**src/rtl/fetch_unit_pkg.sv**
```systemverilog
// rtl/fetch_unit_pkg.sv - shared widths, state encoding and opcodes for fetch_unit
package fetch_unit_pkg;

  localparam int ADDR_W_DEF = 8;
  localparam int DATA_W_DEF = 16;

  typedef enum logic [2:0] {
    S_ISSUE = 3'd0,
    S_FWAIT = 3'd1,
    S_EXEC  = 3'd2,
    S_DWR   = 3'd3,
    S_DRD   = 3'd4,
    S_DACK  = 3'd5,
    S_HALT  = 3'd6
  } state_t;

  localparam logic [2:0] OP_MOV  = 3'b110;
  localparam logic [2:0] OP_ALU  = 3'b101;
  localparam logic [2:0] OP_STR  = 3'b100;
  localparam logic [2:0] OP_LDR  = 3'b011;
  localparam logic [2:0] OP_HALT = 3'b111;

  function automatic logic is_halt(input logic [2:0] opcode);
    return opcode == OP_HALT;
  endfunction

endpackage

```
**src/rtl/fetch_unit_pc_counter.sv**
```systemverilog
// rtl/fetch_unit_pc_counter.sv - program counter with reset load and wrapping increment
//   clk, reset : clock, synchronous active-high reset (loads RESET_PC)
//   en         : advance pc by one, modulo 2^ADDR_W
//   pc         : current program counter
module pc_counter #(
  parameter int                ADDR_W   = 8,
  parameter logic [ADDR_W-1:0] RESET_PC = '0
) (
  input  logic              clk,
  input  logic              reset,
  input  logic              en,
  output logic [ADDR_W-1:0] pc
);

  always_ff @(posedge clk) begin
    if (reset) begin
      pc <= RESET_PC;
    end else if (en) begin
      pc <= pc + ADDR_W'(1);
    end
  end

endmodule

```
**src/rtl/fetch_unit.sv**
```systemverilog
// rtl/fetch_unit.sv - PC/IR owner and single-port RAM arbiter between fetch and LDR/STR
//   clk, reset                  : clock, synchronous active-high reset
//   mem_addr/mem_write/mem_wdata: RAM request; mem_rdata returns RAM_LATENCY cycles later
//   instruction, instr_valid    : latched instruction and its valid flag
//   instr_done                  : controller finished the current instruction (level)
//   data_req/data_we/data_addr/data_wdata : data access request, held until data_ack
//   data_ack                    : one-cycle completion pulse
//   mdata                       : last load result
//   pc, halted                  : next fetch address, sticky HALT flag
module fetch_unit
  import fetch_unit_pkg::*;
#(
  parameter int                ADDR_W      = ADDR_W_DEF,
  parameter int                DATA_W      = DATA_W_DEF,
  parameter logic [ADDR_W-1:0] RESET_PC    = '0,
  parameter int                RAM_LATENCY = 1
) (
  input  logic              clk,
  input  logic              reset,
  output logic [ADDR_W-1:0] mem_addr,
  output logic              mem_write,
  output logic [DATA_W-1:0] mem_wdata,
  input  logic [DATA_W-1:0] mem_rdata,
  output logic [DATA_W-1:0] instruction,
  output logic              instr_valid,
  input  logic              instr_done,
  input  logic              data_req,
  input  logic              data_we,
  input  logic [ADDR_W-1:0] data_addr,
  input  logic [DATA_W-1:0] data_wdata,
  output logic              data_ack,
  output logic [DATA_W-1:0] mdata,
  output logic [ADDR_W-1:0] pc,
  output logic              halted
);

  localparam int LAT_W = $clog2(RAM_LATENCY + 1) + 1;

  // The fetch address is already on the bus during S_ISSUE, so S_FWAIT only
  // needs RAM_LATENCY cycles. A load has no separate issue cycle: its first
  // S_DRD cycle presents the address, so S_DRD spans RAM_LATENCY + 1 cycles.
  localparam logic [LAT_W-1:0] FETCH_LAST = LAT_W'(RAM_LATENCY - 1);
  localparam logic [LAT_W-1:0] LOAD_LAST  = LAT_W'(RAM_LATENCY);

  state_t           state;
  logic [LAT_W-1:0] lat_cnt;
  logic             fetch_last;
  logic             pc_en;

  assign fetch_last = (state == S_FWAIT) && (lat_cnt == FETCH_LAST);
  assign pc_en      = fetch_last;

  pc_counter #(
    .ADDR_W   (ADDR_W),
    .RESET_PC (RESET_PC)
  ) u_pc_counter (
    .clk   (clk),
    .reset (reset),
    .en    (pc_en),
    .pc    (pc)
  );

  // Outputs are registered: each transition loads the values the next
  // state presents, so mem_addr/mem_write are glitch-free toward the RAM.
  always_ff @(posedge clk) begin
    if (reset) begin
      state       <= S_ISSUE;
      lat_cnt     <= '0;
      mem_addr    <= RESET_PC;
      mem_write   <= 1'b0;
      mem_wdata   <= '0;
      instruction <= '0;
      instr_valid <= 1'b0;
      data_ack    <= 1'b0;
      mdata       <= '0;
      halted      <= 1'b0;
    end else begin
      mem_write <= 1'b0;
      data_ack  <= 1'b0;

      case (state)
        S_ISSUE: begin
          state   <= S_FWAIT;
          lat_cnt <= '0;
        end

        S_FWAIT: begin
          if (fetch_last) begin
            instruction <= mem_rdata;
            lat_cnt     <= '0;
            mem_addr    <= '0;
            if (is_halt(mem_rdata[DATA_W-1 -: 3])) begin
              state  <= S_HALT;
              halted <= 1'b1;
            end else begin
              state       <= S_EXEC;
              instr_valid <= 1'b1;
            end
          end else begin
            lat_cnt <= lat_cnt + LAT_W'(1);
          end
        end

        S_EXEC: begin
          // A pending data access wins; the controller keeps instr_done held.
          if (data_req) begin
            mem_addr <= data_addr;
            lat_cnt  <= '0;
            if (data_we) begin
              state     <= S_DWR;
              mem_write <= 1'b1;
              mem_wdata <= data_wdata;
            end else begin
              state <= S_DRD;
            end
          end else if (instr_done) begin
            state       <= S_ISSUE;
            instr_valid <= 1'b0;
            mem_addr    <= pc;
          end
        end

        S_DWR: begin
          state     <= S_DACK;
          data_ack  <= 1'b1;
          mem_addr  <= '0;
          mem_wdata <= '0;
        end

        S_DRD: begin
          if (lat_cnt == LOAD_LAST) begin
            mdata    <= mem_rdata;
            state    <= S_DACK;
            data_ack <= 1'b1;
            mem_addr <= '0;
            lat_cnt  <= '0;
          end else begin
            lat_cnt <= lat_cnt + LAT_W'(1);
          end
        end

        S_DACK: begin
          state <= S_EXEC;
        end

        S_HALT: begin
          state <= S_HALT;
        end

        default: begin
          state       <= S_ISSUE;
          mem_addr    <= pc;
          instr_valid <= 1'b0;
        end
      endcase
    end
  end

endmodule

```
**config.mk**
```make
export PLATFORM = asap7
export DESIGN_NAME = fetch_unit
export DESIGN_NICKNAME = d
export VERILOG_FILES = /design/src/rtl/fetch_unit_pkg.sv /design/src/rtl/fetch_unit_pc_counter.sv /design/src/rtl/fetch_unit.sv
export SDC_FILE = /design/constraint.sdc
export NUM_CORES = 1
export LEC_CHECK = 0
export BUFFER_PORTS_ARGS = -buffer_cell BUFx3_ASAP7_75t_R
export CELL_PAD_IN_SITES_DETAIL_PLACEMENT = 0
export CELL_PAD_IN_SITES_GLOBAL_PLACEMENT = 1
export CORE_MARGIN = 2
export CORE_UTILIZATION = 41
export CORNER = BC
export CTS_CLUSTER_DIAMETER = 30
export CTS_CLUSTER_SIZE = 25
export DETAILED_ROUTE_END_ITERATION = 10
export GPL_TIMING_DRIVEN = 0
export PLACE_DENSITY_LB_ADDON = 0.05
export SYNTH_ARGS = -nofsm -noshare
export SYNTH_HDL_FRONTEND = slang
export SYNTH_HIERARCHICAL = 1
export SYNTH_MINIMUM_KEEP_SIZE = 0
export SYNTH_SLANG_ARGS = --single-unit
```
**constraint.sdc**
```tcl
# times in ps, capacitances in fF
create_clock -name clk -period 310 [get_ports clk]
set_input_delay 31 -clock clk [delete_from_list [all_inputs] [get_ports clk]]
set_output_delay 31 -clock clk [all_outputs]
set_load 2 [all_outputs]
```
==> flow_summary.json <==
{
  "worstHoldPathCells": 2,
  "crit-reg2reg-launch": "state[0]",
  "cp_top_family": "simple AND/OR/NAND/NOR gates",
  "post_synth_inst_count": 394,
  "n_antenna_cell": 0,
  "list_of_cells_traversed_by_the_critical_path": "INVx2 -> NAND2x1 -> OR3x1 -> BUFx6f -> INVx3 -> BUFx3 -> INVx1 -> OR5x1 -> NAND2x1 -> AND3x2",
  "detail_route.wirelength_um": 1250,
  "seq_power_share": 0.359,
  "final_min_period_over_clock_period": 0.816,
  "insertion_delay_ps": 47,
  "power_frac_comb": 0.488,
  "hold_violations": 0,
  "drv_cap": 0,
  "drtAntennaViolNets": 0,
  "post_cts.repair.setup_buffers": 0,
  "timing.rr.end": "u_pc_counter/pc[5]",
  "crit_arrival_ps": 293,
  "switching_power_mw": 0.485,
  "floorplan.initialDensity": 0.423,
  "finalSetupViolCount": 0,
  "cpMostUsedCell": "NAND2x1_ASAP7_75t_R",
  "clk_pin_slew_worst_paths_ps": 16,
  "timing.reg2reg.worst_path_depth": 10,
  "holdCritStartpoint": "data_wdata[14]",
  "post-place-ws_ps": 53.8,
  "initialDrtViolationCount": 64,
  "finalNonFillerCells": 604,
  "route.vias.total": 3861,
  "dp.final_hpwl_um": 961,
  "critical-path-max-stage-delay_ps": 53,
  "port_buffers": 112,
  "gp_congestion": 0.538,
  "postCtsHoldBufs": 1,
  "count_of_tritonroute_iterations_in_the_first_routing_pass": 4,
  "final_net_count": 568,
  "clock-root-buffer": "BUFx4_ASAP7_75t_R",
  "route.detailed.wl_per_inst_um": 2.06,
  "synth-seq-area-share": 0.425,
  "worst_hold_path.endpoint": "mem_wdata[14]",
  "design_power_total_mw": 1.45,
  "io-pin-count": 113,
  "synthDistinctLibCells": 37,
  "worst-endpoint-required_ps": 350,
  "grt_max_degree": 14,
  "die_area_um2": 227,
  "drc": 0,
  "internal_power_mw": 0.968,
  "final.setup.worst_slack_ps": 57.1,
  "ir_worst_vdd_mv": 9.70,
  "grt_pass1_wl_um": 1920,
  "max_freq_ghz": 3.95,
  "placedCellCount": 586,
  "min_path_type": "in -> reg",
  "reg2reg_slack_ps": 57,
  "synth.net_count": 439,
  "synth-warning-count": 33,
  "critical_path_peak_fanout": 13,
  "synth_flop_cell": "DFFHQNx1_ASAP7_75t_R",
  "p_sw_frac": 0.334,
  "power.leakage_nw": 43.7,
  "cts.htree.levels": 3,
  "maxSlewHeadroom": 0.860,
  "clock-sinks": 73,
  "fin_hold_ws_ps": 3.39,
  "first_global_vias": 3688,
  "final_global_route_overflow_total": 0,
  "setup_total_negative_slack_ps": 0,
  "floorplan.rows": 40,
  "timing_worst_setup_path_type": "reg -> reg",
  "status": "finished clean",
  "path_buf_inv": 5,
  "max-clock-path-buffers": 2,
  "core_area_um2": 118,
  "critical-path-slowest-cell": "DFFHQNx1_ASAP7_75t_R",
  "die_height_um": 15.1,
  "share_of_power_burned_in_the_clock_network": 0.153,
  "num-fill-cells": 675,
  "ys_seq_elements": 73,
  "critPathLaunchType": "flip-flop",
  "finalClockSkew_ps": 2.72,
  "cts_repair_resize_count": 0,
  "syn-mean-instance-area_um2": 0.127,
  "worst_pin_slew_ps": 44.9,
  "max_slew_vio_count": 0,
  "cts_tree": "built",
  "area_growth_syn_to_layout_pct": 27.8,
  "cts_inserted_buffers": 9,
  "crit_path_end_kind": "flip-flop",
  "drive_gt1_frac": 0.506,
  "dieWidth_um": 15.1,
  "timing.final.crit_period_ps": 253,
  "rsz0062_at_grt": "no",
  "via_per_inst": 6.39,
  "synth_area_um2": 50.1,
  "powerDensity_nw_per_um2": 22700,
  "grt_use_total": 0.0662,
  "synth_async_sr_flop_share": 0
}
worst register-to-register path, delay by kind of cell, from the launching register on:
family	cells	stage delay, ps
simple gates	5	100
buf+inv	5	93
flops	1	53
layout by cell type (no fill, tap or decap), types with 4 or more instances in the layout:
master                count
BUFx2_ASAP7_75t_R        18
DFFHQNx1_ASAP7_75t_R     73
OA211x2_ASAP7_75t_R      52
NAND2x1_ASAP7_75t_R      23
BUFx6f_ASAP7_75t_R        6
AO221x1_ASAP7_75t_R       9
OR4x1_ASAP7_75t_R         4
AO22x1_ASAP7_75t_R       10
OR3x1_ASAP7_75t_R         8
NOR2x1_ASAP7_75t_R        5
AND2x2_ASAP7_75t_R       17
AO21x1_ASAP7_75t_R       25
INVx1_ASAP7_75t_R        77
AO32x1_ASAP7_75t_R        8
BUFx4_ASAP7_75t_R         9
BUFx3_ASAP7_75t_R       118
OR2x2_ASAP7_75t_R        23
power by group through the flow:
stage / Clock [mW] / Combinational [mW] / Sequential [mW]
finish: 0.223 / 0.709 / 0.521
global route: 0.236 / 0.747 / 0.524
CTS: 0.225 / 0.716 / 0.521
detailed placement: 0 / 0.713 / 0.535
global placement: 0 / 0.710 / 0.535
floorplan: 0 / 0.542 / 0.532
metal layers:
layer | GRT usage | wire, µm | vias up | part of all wire
M5 | 0.0312 | 71 | 0 | 0.057
M1 | - | - | 1582 | -
M3 | 0.119 | 551 | 224 | 0.44
M2 | 0.148 | 509 | 1980 | 0.41
M4 | 0.0272 | 112 | 75 | 0.090
M7 | 0 | 0 | - | 0
M6 | 0 | 0 | 0 | 0
cells in the mapped netlist (3+ instances only):
library cell,instances,area (µm²)
OR3x1_ASAP7_75t_R,8,0.700
OAI21x1_ASAP7_75t_R,3,0.350
BUFx3_ASAP7_75t_R,6,0.525
AND3x1_ASAP7_75t_R,3,0.262
OR2x2_ASAP7_75t_R,23,2.01
INVx1_ASAP7_75t_R,77,3.37
AO32x1_ASAP7_75t_R,8,0.933
NAND2x1_ASAP7_75t_R,23,2.01
DFFHQNx1_ASAP7_75t_R,73,21.3
AND4x1_ASAP7_75t_R,3,0.306
OA21x2_ASAP7_75t_R,3,0.306
BUFx6f_ASAP7_75t_R,6,0.875
AO21x1_ASAP7_75t_R,25,2.19
OA211x2_ASAP7_75t_R,52,6.07
XNOR2x2_ASAP7_75t_R,3,0.481
AO221x1_ASAP7_75t_R,9,1.31
AO22x1_ASAP7_75t_R,10,1.31
OR4x1_ASAP7_75t_R,4,0.408
AND2x2_ASAP7_75t_R,17,1.49
BUFx2_ASAP7_75t_R,12,0.875
NOR2x1_ASAP7_75t_R,5,0.437
sequential cells by signal, indices dropped and copies added, names as in the netlist:
name,cells
halted,1
state,3
instruction,16
lat_cnt,2
mem_write,1
mdata,16
mem_wdata,16
u_pc_counter/pc,8
mem_addr,8
data_ack,1
instr_valid,1
stage by stage:
stage                     area [µm²]   util
after floorplan                 50.1      -
after global placement          62.2  0.526
after detailed placement        62.2  0.526
after CTS                       63.7  0.538
after global routing            64.1  0.541
final                           64.1  0.541
logic make-up (layout without fill, tap and decap cells):
family	count (synthesis)	in the layout	share of synthesized area
xor+xnor	5	5	0.0166
compound gates	113	113	0.258
simple gates	98	98	0.182
flops	73	73	0.425
buf+inv	105	235	0.119
worst max-delay path by stage:
stage,start,endpoint,slack (ps),depth (start not counted)
3_3_place_gp,state[0],u_pc_counter/pc[5],55,10
2_1_floorplan,state[0],u_pc_counter/pc[5],78,10
3_5_place_dp,state[0],u_pc_counter/pc[5],54,10
5_1_grt,state[0],u_pc_counter/pc[5],45,10
4_1_cts,state[0],u_pc_counter/pc[5],58,10
6_report,state[0],u_pc_counter/pc[5],57,10
area by class of cell:
class	count	area, µm²	area share
Multi-Input combinational cell	216	22.9	0.357
Sequential cell	73	21.3	0.332
Timing Repair Buffer	118	10.2	0.160
Inverter	80	3.56	0.0555
Buffer	25	2.39	0.0373
Tap cell	80	2.33	0.0364
Clock buffer	12	1.39	0.0216
(Power assumes the default switching activity.)
